===== src/rtl/demux1t4_8b_reg.sv =====
// Purpose: registered 1:4 demux; steers one WIDTH-bit word per handshake into one of four one-entry buffers (A..D).
// Latency: a word appears on its channel output, with Out_valid set, one cycle after it is accepted.
// Backpressure: In_ready drops when the destination buffer is full and its consumer is not taking the word this cycle.
// Optional feature (macro DEMUX_AUTO_SEL_EN): the destination comes from an internal round-robin pointer and Sel is ignored.
module demux1t4_8b_reg #(
    parameter int WIDTH = 8
) (
    input  logic             clk,
    input  logic             rst,
    input  logic [WIDTH-1:0] In_data,
    input  logic             In_valid,
    output logic             In_ready,
    input  logic [1:0]       Sel,
    output logic [WIDTH-1:0] A,
    output logic [WIDTH-1:0] B,
    output logic [WIDTH-1:0] C,
    output logic [WIDTH-1:0] D,
    output logic [3:0]       Out_valid,
    input  logic [3:0]       Out_ready
);

    typedef enum logic {
        EMPTY = 1'b0,
        FULL  = 1'b1
    } chan_state_t;

    chan_state_t      state_q [4];
    chan_state_t      state_d [4];
    logic [WIDTH-1:0] data_q  [4];
    logic [1:0]       dest;
    logic             accept;
    logic [3:0]       load;
    logic [3:0]       drain;

`ifdef DEMUX_AUTO_SEL_EN
    logic [1:0] ptr_q;

    // Round-robin destination pointer: advances on every accepted word, wraps naturally at 3.
    always_ff @(posedge clk) begin
        if (rst) begin
            ptr_q <= 2'd0;
        end else if (accept) begin
            ptr_q <= ptr_q + 2'd1;
        end
    end

    assign dest = ptr_q;
`else
    assign dest = Sel;
`endif

    // Ready looks only at the destination buffer; a full buffer that drains this cycle can take a new word.
    always_comb begin
        In_ready = (state_q[dest] == EMPTY) | Out_ready[dest];
    end

    assign accept = In_valid & In_ready;

    // Per-channel load/drain strobes.
    always_comb begin
        load  = 4'b0000;
        drain = 4'b0000;
        for (int i = 0; i < 4; i++) begin
            load[i]  = accept & (dest == 2'(i));
            drain[i] = (state_q[i] == FULL) & Out_ready[i];
        end
    end

    // Channel FSM state registers.
    always_ff @(posedge clk) begin
        if (rst) begin
            for (int i = 0; i < 4; i++) begin
                state_q[i] <= EMPTY;
            end
        end else begin
            for (int i = 0; i < 4; i++) begin
                state_q[i] <= state_d[i];
            end
        end
    end

    // Channel FSM next state: a load always leaves the buffer full, a drain without a load empties it.
    always_comb begin
        for (int i = 0; i < 4; i++) begin
            state_d[i] = state_q[i];
            case (state_q[i])
                EMPTY:   if (load[i]) state_d[i] = FULL;
                FULL:    if (drain[i] && !load[i]) state_d[i] = EMPTY;
                default: state_d[i] = EMPTY;
            endcase
        end
    end

    // Channel FSM outputs: valid mirrors the FULL state.
    always_comb begin
        Out_valid = 4'b0000;
        for (int i = 0; i < 4; i++) begin
            Out_valid[i] = (state_q[i] == FULL);
        end
    end

    // Channel data registers: written only on a load; kept (not cleared) after a drain.
    always_ff @(posedge clk) begin
        if (rst) begin
            for (int i = 0; i < 4; i++) begin
                data_q[i] <= '0;
            end
        end else begin
            for (int i = 0; i < 4; i++) begin
                if (load[i]) begin
                    data_q[i] <= In_data;
                end
            end
        end
    end

    assign A = data_q[0];
    assign B = data_q[1];
    assign C = data_q[2];
    assign D = data_q[3];

endmodule


===== config.mk =====
export PLATFORM = asap7
export DESIGN_NAME = demux1t4_8b_reg
export DESIGN_NICKNAME = d
export VERILOG_FILES = /design/src/rtl/demux1t4_8b_reg.sv
export SDC_FILE = /design/constraint.sdc
export NUM_CORES = 1
export LEC_CHECK = 0
export BUFFER_PORTS_ARGS = -buffer_cell BUFx2_ASAP7_75t_R
export CAP_MARGIN = 5
export CORE_AREA = 2.5 2.5 10.3 10.5
export CORNER = TC
export CTS_CLUSTER_SIZE = 10
export DETAILED_ROUTE_END_ITERATION = 8
export DIE_AREA = 0 0 12.8 13
export PLACE_DENSITY = 0.67
export SLEW_MARGIN = 20
export SYNTH_ARGS = -nofsm -noshare
export SYNTH_HDL_FRONTEND = slang
export SYNTH_SLANG_ARGS = --single-unit

===== constraint.sdc =====
# times in ps, capacitances in fF
create_clock -name clk -period 265 [get_ports clk]
set_input_delay 66.25 -clock clk [delete_from_list [all_inputs] [get_ports clk]]
set_output_delay 66.25 -clock clk [all_outputs]
set_load 0.5 [all_outputs]

After elaboration in Yosys (flattened, before gate mapping):

Memories as Yosys holds them, arrays and structs flattened.
Index checks and enable logic that the tools add are counted.

* memories: 2
* register bits after elaboration: 0
* memory bits (writable): 36
* output and inout bits: 37

Memory list
* data_q: words 4, bits a word 8, rd ports 4, clocked after Yosys merged registers in 0, write ports 4, RTL line 29 `logic [WIDTH-1:0] data_q [4];`
* state_q: words 4, bits a word 1, rd ports 5, clocked after Yosys merged registers in 0, write ports 4, RTL line 27 `chan_state_t state_q [4];`

* mux-type cells: 33
* bitwise gates (word level): 23
* eq/ne operators: 3
* reduce and logical (&&, ||, !) cells: 9
* order comparisons: 1

Operators by type and width (count)
* $mux W8: 4
* $mux W1: 24
* $and A1 B1 Y1: 9
* $or A1 B1 Y1: 9
* $pmux W1 S2: 4
* $not A1 Y1: 5
* $eq A2 B2 Y1 const B: 2
* $logic_and A1 B1 Y1: 4
* $logic_not A1 Y1: 4
* $lt A2 B3 Y1 const B: 1
* $bmux W1 S2: 1
* $eq A2 B1 Y1 const B: 1
* $logic_not A2 Y1: 1

Depth between registers and ports, before layout:

Gate-level depths: netlist of run 1.

* word-level depth: 10
* gate-level depth with buffers: 6
* gate-level depth less buffers: 3

Least setup slack after synthesis of run 1:

No wires, ideal clock.

* path type: input port to output port
* start point: input Sel[1]
* end point: output In_ready
* buffers on the path: 3
* cell stages on the path: 6
* data arrival time: 207.1 ps
* path slack: -8.4 ps
* cells stage by stage: BUFx6f OR3x1 OA211x2 BUFx6f BUFx6f OR2x2

* longest elaborated chain between the ends: 3

RTL lines
* start, declared: RTL line 13 `input logic [1:0] Sel,`
* $mem_v2 Z4 W1 or $bmux W1 S2 (tied branches)
* $not A1 Y1 or $mux W1 (tied branches): RTL line 54 `In_ready = (state_q[dest] == EMPTY) | Out_ready[dest];`
* $or A1 B1 Y1 (*): RTL line 54
* end, declared: RTL line 12 `output logic In_ready,`

Every way passes the cells marked *; elsewhere a longest branch is shown, timed or not. The select of a mux whose other input is x is not followed.

==> results of run 1 <==
-- power by group through the flow --
stage	logic (mW)	registers [mW]	clock network (mW)
final	0.0378	0.170	0.110
after global routing	0.0405	0.170	0.117
after CTS	0.0386	0.170	0.112
after detailed placement	0.0377	0.177	0
after global placement	0.0376	0.177	0
after floorplan	0.0213	0.177	0
-- stage by stage --
step	worst slack [ps]	cell area, sq um	setup TNS [ps]	std cells	utilization
final	-22.2	26.6	-22.2	269	0.455
after floorplan	-8.38	20.3	-8.38	153	-
after CTS	-25.2	26.6	-25.2	269	0.455
after global routing	-31.8	26.6	-31.8	269	0.455
after detailed placement	0.492	25.5	0	259	0.437
after global placement	1.29	25.5	0	259	0.437
-- cells by family (layout without fill, tap and decap cells) --
family                 count (synthesis)  count (layout)  synth area share
AOI/OAI and AO/OA                     42              42             0.242
buffers and inverters                 53             113             0.141
DFF                                   36              36             0.518
and+or+nand+nor                       22              22            0.0986
-- registers in the layout (all words and copies together), names as in the netlist --
register  count
state_q       4
data_q       32
-- worst max-delay path, cell delays in order, from the launching register on --
cell,delay [ps]
DFFHQNx1,59
OR3x1,30
OA211x2,37
OR2x2,25
BUFx3,18
-- how the worst max path moves through the flow --
| stage | to | slack (ps) |
|---|---|---|
| 5_1_grt | In_ready | -32 |
| 3_3_place_gp | In_ready | 1 |
| 6_report | In_ready | -22 |
| 4_1_cts | In_ready | -25 |
| 3_5_place_dp | In_ready | 0.5 |
| 2_1_floorplan | In_ready | -8 |
-- what timing repair did --
item / in CTS / in global routing
gates resized for setup: 1 / 0
endpoints found under the hold margin: 0 / 0
setup endpoints to repair: 1 / 1
setup buffers: 2 / 0
-- cell usage after synthesis --
master,n,area share
BUFx6f,3,0.022
OR4x2,2,0.012
AND4x1,1,0.0050
AND3x1,2,0.0086
OA211x2,4,0.023
BUFx2,8,0.029
AO22x2,1,0.0072
NOR2x1,11,0.048
AOI21x1,2,0.012
DFFHQNx1,36,0.52
OR2x2,4,0.017
AO32x1,34,0.20
AO21x1,1,0.0043
INVx1,42,0.091
OR3x1,2,0.0086
-- layer usage --
layer  global-route usage  up-vias  share of wire
M5                 0.0148        0          0.063
M2                 0.0756      834           0.37
M6                      0        0              0
M4                 0.0400       29           0.19
M1                      -      648              -
M3                 0.0600      106           0.37
M7                      0        -              0
-- cell type report --
type / count / share of cell area
clock buffer: 8 / 0.0335
multi-input combinational: 64 / 0.260
tap: 56 / 0.0615
sequential: 36 / 0.395
inverter: 42 / 0.0692
timing repair buffer: 63 / 0.181
==> qor.yml, run 1 <==
clocking:
  holdBufCountCts: 0
  insertion_delay_ps: 52
  clkSlewWorstSetupHoldPaths_ps: 34
  cts_tree: "done"
  cts_made_buffers: 5
  clock_path_buffers: 2
  cts_sinks: 36
  cts-root-buf: "BUFx2"
  htreeDepth: 2
power:
  pwr-share-clk: 0.347
  internal_power_uw: 243
  switching_power_uw: 74.8
  sw_frac_of_total: 0.235
  leakage_nw: 23.5
  pwr-share-comb: 0.119
  ir_drop_mv: 2.31
  total_power_uw: 318
  p_seq_frac: 0.534
  power_density_nw_per_um2: 12000
floorplan:
  die_x_microns: 12.8
  dieArea_sq_um: 166
  rows: 28
  start_util: 0.347
  io_pins: 54
  coreArea_sq_um: 58.4
  dieHeight_microns: 13
min_path:
  hold_end: "data_q[0][7]"
  hp-class: "input port to register"
  holdPathStages: 2
  hold_path_startpoint: "In_data[7]"
critical_path:
  worstReg2RegStart: "state_q[0]"
  startpoint_type: "register"
  end_kind: "output pin"
  r2r_cells: 4
  cp.required_ps: 199
  rrSetupSlack_ps: 62
  crit_start: "state_q[0]"
  cp.arrival_ps: 221
  rr_endpoint: "data_q[0][5]"
  critPathMaxFanout: 2
  critPathKind: "register to output pin"
detailed_routing:
  vias: 1617
  routed_wl_microns: 528
  drt_iter0_drc: 50
  routedWlPerCell_microns: 1.96
  m3_length_microns: 197
  route.detailed.drc: 0
  ant_nets: 0
  via_per_inst: 6.01
  m4_length_microns: 102
  m2Wirelength_microns: 194
  firstDrtPassIters: 4
layout:
  multi_input_area_sq_um: 6.90
  syn_to_final_growth_pct: 31.2
  insertedDiodeCount: 0
  layout_common_cells: "BUFx2, INVx1, DFFHQNx1"
  drive_gt1_frac: 0.385
  final_common_cell: "BUFx2"
  final_nets: 229
  regArea_sq_um: 10.5
  final.fill_count: 345
flow_run:
  cap_violations: 0
outcome:
  violations: "negative setup slack"
  outcome: "complete, but fails checks"
timing:
  final_max_slew_viol_count: 0
  setup_viol: 1
  clock_skew_ps: 4.19
  whs_ps: 33.5
  fmax_mhz: 3480
  hold_violations: 0
  min_period_ps: 287
  rsz0062_at_grt: "yes"
  setup_slack_ps: -22.2
  slew_headroom: 0.814
  worstMarginPinSlew_ps: 59.4
  period_share: 1.08
synthesis:
  postSynthCellCount: 153
  synth-seq-cells: 36
  syn_area_sq_um: 20.3
  syn_nets: 170
  avgSynthCellArea_sq_um: 0.132
  yosysSeqAreaShare: 0.518
  synth_cell_types: 15
  yosysWarningCount: 1
grt:
  grt_max_degree: 19
  track_usage: 0.0382
  grt_pass1_wl_microns: 786
  grt_overflow_total: 0
  grt_pass1_vias: 1443
placement:
  gp_congestion: 0.494
  hpwl_microns: 423
  portBuffers: 53
Note: power is estimated with default switching activity, not from simulation.
==> run 2, diff against run 1 <==
--- a/config.mk
+++ b/config.mk
@@ -7,11 +7,11 @@
 export LEC_CHECK = 0
 export BUFFER_PORTS_ARGS = -buffer_cell BUFx2_ASAP7_75t_R
 export CAP_MARGIN = 5
-export CORE_AREA = 2.5 2.5 10.3 10.5
+export CORE_AREA = 2.5 2.5 11.2 9.7
 export CORNER = TC
 export CTS_CLUSTER_SIZE = 10
 export DETAILED_ROUTE_END_ITERATION = 8
-export DIE_AREA = 0 0 12.8 13
+export DIE_AREA = 0 0 13.7 12.2
 export PLACE_DENSITY = 0.67
 export SLEW_MARGIN = 20
 export SYNTH_ARGS = -nofsm -noshare
==> constraint.sdc (replaced) <==
# times in ps, capacitances in fF
create_clock -name clk -period 260 [get_ports clk]
set_input_delay 65 -clock clk [delete_from_list [all_inputs] [get_ports clk]]
set_output_delay 65 -clock clk [all_outputs]
set_load 0.5 [all_outputs]
==> run 2 against run 1 <==
Net effect:
- the flow still finishes with violations (negative setup slack)
- global-route usage increased by 0.097 points
- core utilization shrank 0.40 points
- clock skew fell by 0.75 ps
- sequential share of layout area grew 0.39 points
- first-iteration DRC count rose by 40%
- worst setup slack got worse by 5.4 ps
- clock-buffer cell count stayed put
- final area fell by 0.99%
- critical path depth is the same
- worst hold slack improved by 1.5 ps
- wire length increased by 2.8%
- clock power down 23%
==> qor.yml, run 2 (synthesized netlist as in run 1, its figures left out) <==
placement:
  gp_congestion: 0.509  # +2.9%
  hpwl_microns: 432  # +2.3%
  portBuffers: 53  # unchanged
layout:
  largest_register: "data_q"
  largest_register_ffs: 32  # unchanged
  reg_top3: "data_q: 32 flops, state_q: 4 flops"
  utilization: 0.451  # -0.00404
  multi_input_area_sq_um: 6.90  # unchanged
  drive_gt1_frac: 0.391  # +0.00572
  final.fill_count: 329  # -4.6%
  layout_common_cells: "BUFx2, INVx1, DFFHQNx1"
  final_nets: 231  # +0.87%
  final_common_cell: "BUFx2"
  syn_to_final_growth_pct: 29.9
  insertedDiodeCount: 0  # unchanged
  regArea_sq_um: 10.5  # unchanged
critical_path:
  cp.arrival_ps: 223  # +2 ps
  critPathKind: "register to output pin"
  r2r_cells: 4  # unchanged
  startpoint_type: "register"
  worstReg2RegStart: "state_q[0]"
  end_kind: "output pin"
  rr_endpoint: "data_q[0][3]"
  rrSetupSlack_ps: 57  # -5 ps
  critPathMaxFanout: 2  # unchanged
  cp.required_ps: 195  # -4 ps
clocking:
  htreeDepth: 2  # unchanged
  clock_path_buffers: 2  # unchanged
  cts_tree: "done"
  insertion_delay_ps: 50  # about the same
  cts_made_buffers: 5  # unchanged
  holdBufCountCts: 0  # unchanged
  cts_sinks: 36  # unchanged
  cts-root-buf: "BUFx2"
  clkSlewWorstSetupHoldPaths_ps: 31  # -3 ps
timing:
  final_max_slew_viol_count: 0  # unchanged
  setup_viol: 1  # unchanged
  min_period_ps: 288
  worstMarginPinSlew_ps: 62.8  # +3.42 ps
  slew_headroom: 0.804  # -0.0107
  rsz0062_at_grt: "yes"
  fmax_mhz: 3480
  setup_slack_ps: -27.6  # -5.38 ps
  fin_tns_setup_ps: -27.6  # -5.38 ps
  clock_skew_ps: 3.44  # -0.749 ps
  period_share: 1.11
  hold_violations: 0  # unchanged
floorplan:
  coreArea_sq_um: 58.3  # about the same
  dieHeight_microns: 12.2  # -6.2%
  io_pins: 54  # unchanged
  rows: 25  # -11%
  die_x_microns: 13.7  # +7.0%
  dieArea_sq_um: 167  # +0.44%
  start_util: 0.347  # about the same
min_path:
  holdPathStages: 2  # unchanged
  hold_path_startpoint: "In_data[7]"
  hp-class: "input port to register"
  hold_end: "data_q[0][7]"
power:
  power_density_nw_per_um2: 11300  # -5.6%
  ir_drop_mv: 2.44  # +5.6%
  leakage_nw: 23.3  # -1.2%
detailed_routing:
  ant_nets: 0  # unchanged
  drt_iter0_drc: 70  # +40%
  route.detailed.drc: 0  # unchanged
  via_per_inst: 6.09  # +1.3%
  routed_wl_microns: 543  # +2.8%
  vias: 1613  # -0.25%
  firstDrtPassIters: 4  # unchanged
  routedWlPerCell_microns: 2.05  # +4.4%
flow_run:
  cap_violations: 0  # unchanged
outcome:
  violations: "negative setup slack"
  outcome: "complete, but fails checks"
grt:
  grt_overflow_total: 0  # unchanged
  grt_max_degree: 19  # unchanged
  track_usage: 0.0392  # +0.000972
  grt_pass1_wl_microns: 808  # +2.8%
  grt_pass1_vias: 1531  # +6.1%
[run 2: worst max-delay path, stage by stage, from the launching register on]
cell and delay (ps):
DFFHQNx1 60, OR3x1 31, OA211x2 37, OR2x2 26, BUFx3 18
[run 2: layout make-up]
cell class	count	share of cell area
multi-input combinational	64	0.262
tap	50	0.0554
clock buffer	8	0.0238
inverter	42	0.0698
sequential	36	0.399
timing repair buffer	65	0.190
[run 2: worst max-delay path by stage]
stage,end,slack (ps),cells past startpoint,startpoint
5_1_grt,In_ready,-35,4,state_q[1]
3_3_place_gp,In_ready,-2,5,Sel[1]
4_1_cts,In_ready,-30,4,state_q[1]
3_5_place_dp,In_ready,-2,5,Sel[1]
6_report,In_ready,-28,4,state_q[1]
2_1_floorplan,In_ready,-11,6,Sel[1]
[run 2: report_power, final]
group | leakage (nW) | switching, mW | internal (mW) | total, mW
logic | 14.7 | 0.0201 | 0.0192 | 0.0394
clock network | 0.614 | 0.0508 | 0.0341 | 0.0849
registers | 7.96 | 0.00238 | 0.171 | 0.173
[run 2: layer usage]
metal / vias up / wire length (microns) / global-route usage
M1: 652 / - / -
M5: 0 / 39 / 0.0198
M4: 36 / 77 / 0.0305
M6: 0 / 0 / 0
M7: - / 0 / 0
M3: 97 / 215 / 0.0645
M2: 828 / 210 / 0.0792
[run 2: repair_timing]
item,in CTS,in global routing
setup buffers,1,0
resized for setup,1,0
endpoints found under the setup margin,1,1
[run 2: per-stage QoR]
stage | total power, mW | area (sq um) | hold WS, ps | cells | setup slack, ps
6_report | 0.297 | 26.3 | 35.0 | 265 | -27.6
5_1_grt | 0.306 | 26.3 | 30.3 | 265 | -34.9
4_1_cts | 0.299 | 26.3 | 33.0 | 265 | -30.0
3_5_place_dp | 0.220 | 25.6 | 63.5 | 256 | -1.95
3_3_place_gp | 0.220 | 25.6 | 63.0 | 256 | -1.60
2_1_floorplan | 0.202 | 20.3 | 62.9 | 153 | -10.9
==> run 3, diff against run 2 <==
--- a/config.mk
+++ b/config.mk
@@ -12,7 +12,8 @@
 export CTS_CLUSTER_SIZE = 10
 export DETAILED_ROUTE_END_ITERATION = 8
 export DIE_AREA = 0 0 13.7 12.2
-export PLACE_DENSITY = 0.67
+export GPL_TIMING_DRIVEN = 0
+export PLACE_DENSITY = 0.65
 export SLEW_MARGIN = 20
 export SYNTH_ARGS = -nofsm -noshare
 export SYNTH_HDL_FRONTEND = slang
==> constraint.sdc (replaced) <==
# times in ps, capacitances in fF
create_clock -name clk -period 340 [get_ports clk]
set_input_delay 85 -clock clk [delete_from_list [all_inputs] [get_ports clk]]
set_output_delay 85 -clock clk [all_outputs]
set_load 0.5 [all_outputs]
==> run 3 against run 2 <==
Net effect:
- the flow now finishes without violations
- clock power fell by 23%
- total power fell by 24%
- flip-flop and latch count did not move
- combinational power fell by 25%
- non-clock buffer count fell by 1
- clock-buffer cell count fell by 1
- critical path depth rose by 1
- global-route usage barely moved
- first-iteration DRC count fell by 44%
- worst setup slack improved by 38 ps
- core utilization fell by 0.28 points
- critical endpoint unchanged
- largest cell class unchanged
- highest routed layer unchanged
==> qor.yml, run 3 (synthesized netlist as in run 1, its figures left out) <==
outcome:
  outcome: "complete, no violations"
timing:
  fin_tns_setup_ps: 0  # +27.6 ps
  fmax_mhz: 3030
  rsz0062_at_grt: "no"
  whs_ps: 55.6  # +20.6 ps
  setup_viol: 0  # -1
  clock_skew_ps: 4.35  # +0.909 ps
  min_period_ps: 330
  setup_slack_ps: 10.4  # +38.0 ps
  slew_headroom: 0.803  # -0.00105
  hold_violations: 0  # unchanged
  period_share: 0.969
  final_max_slew_viol_count: 0  # unchanged
  worstMarginPinSlew_ps: 63.2  # +0.337 ps
layout:
  final_common_cell: "BUFx2"
  multi_input_area_sq_um: 6.90  # unchanged
  drive_gt1_frac: 0.385  # -0.00572
  layout_common_cells: "BUFx2, INVx1, DFFHQNx1"
  final_area_sq_um: 26.1  # -0.61%
  syn_to_final_growth_pct: 29.1
  largest_register: "data_q"
  largest_register_ffs: 32  # unchanged
  final_nets: 230  # -0.43%
  insertedDiodeCount: 0  # unchanged
  regArea_sq_um: 10.5  # unchanged
  reg_top3: "data_q: 32 flops, state_q: 4 flops"
  final.fill_count: 345  # +4.9%
  utilization: 0.448  # -0.00275
  stdcell_count: 263  # -0.75%
detailed_routing:
  routedWlPerCell_microns: 2.08  # +1.7%
  via_per_inst: 6.22  # +2.2%
  drt_iter0_drc: 39  # -44%
  ant_nets: 0  # unchanged
  firstDrtPassIters: 4  # unchanged
  routed_wl_microns: 548  # +0.92%
  route.detailed.drc: 0  # unchanged
  vias: 1636  # +1.4%
power:
  total_power_uw: 227  # -24%
  leakage_nw: 23.1  # -0.58%
  power_density_nw_per_um2: 8680  # -23%
  ir_drop_mv: 1.58  # -35%
placement:
  portBuffers: 52  # -1.9%
  gp_congestion: 0.502  # -1.5%
  dp_slack_ps: 2.33  # +4.28 ps
  hpwl_microns: 435  # +0.51%
  dpl.cell_count: 255  # -0.39%
  post_dp_cell_area_sq_um: 25.5  # -0.29%
grt:
  grt_pass1_wl_microns: 803  # -0.62%
  grt_pass1_vias: 1504  # -1.8%
  track_usage: 0.0389  # -0.000211
  grt_overflow_total: 0  # unchanged
  grt_max_degree: 11  # -8
critical_path:
  rrSetupSlack_ps: 136  # +80 ps
  end_kind: "output pin"
  cp.arrival_ps: 245  # +22 ps
  critPathKind: "register to output pin"
  critPathMaxFanout: 10  # +8
  cp.required_ps: 255  # +60 ps
  startpoint_type: "register"
clocking:
  htreeDepth: 2  # unchanged
  cts_tree: "done"
  cts_sinks: 36  # unchanged
  insertion_delay_ps: 51  # about the same
  cts_made_buffers: 5  # unchanged
  cts-root-buf: "BUFx2"
  clock_path_buffers: 2  # unchanged
  clkSlewWorstSetupHoldPaths_ps: 31  # about the same
floorplan:
  dieArea_sq_um: 167  # unchanged
  dieHeight_microns: 12.2  # unchanged
  start_util: 0.347  # unchanged
  coreArea_sq_um: 58.3  # unchanged
  die_x_microns: 13.7  # unchanged
  io_pins: 54  # unchanged
  rows: 25  # unchanged
flow_run:
  cap_violations: 0  # unchanged
min_path:
  hp-class: "input port to register"
run 3: repair_timing:
item,in CTS,in global routing
setup endpoints to repair,1,1
setup buffers,3,0
resized for setup,0,0
pin swaps,1,0
hold buffers,0,0
run 3: layout make-up:
class,instances,area share
Timing Repair Buffer,55,0.155
Clock buffer,7,0.0229
Tap cell,50,0.0558
Inverter,42,0.0703
Multi-Input combinational cell,64,0.264
Buffer,9,0.0307
Sequential cell,36,0.402
run 3: critical path, cell delays in order (launching register included):
cell,delay (ps)
DFFHQNx1,59
OR3x1,30
OA211x2,41
BUFx6f,23
OR2x2,23
BUFx2,18
run 3: per-layer routing:
metal	up-vias	GRT usage	wire, microns
M1	649	-	-
M5	0	0.0203	42
M6	0	0	0
M7	-	0	0
M4	36	0.0305	74
M3	102	0.0634	215
M2	849	0.0789	214
run 3: path summary, 6_finish.rpt:
kind / startpoint / to / cells after the start
worst min-delay path: In_data[7] / data_q[0][7] / 2
worst min register to register: data_q[3][1] / data_q[3][1] / 2
worst max register to register: state_q[0] / data_q[0][1] / 4
worst max-delay path: state_q[1] / In_ready / 5
run 3: report_power, final:
part	total, mW	switching (mW)	internal, mW
registers	0.132	0.00177	0.131
logic	0.0295	0.0153	0.0141
clock network	0.0651	0.0394	0.0257
total	0.227	0.0565	0.170
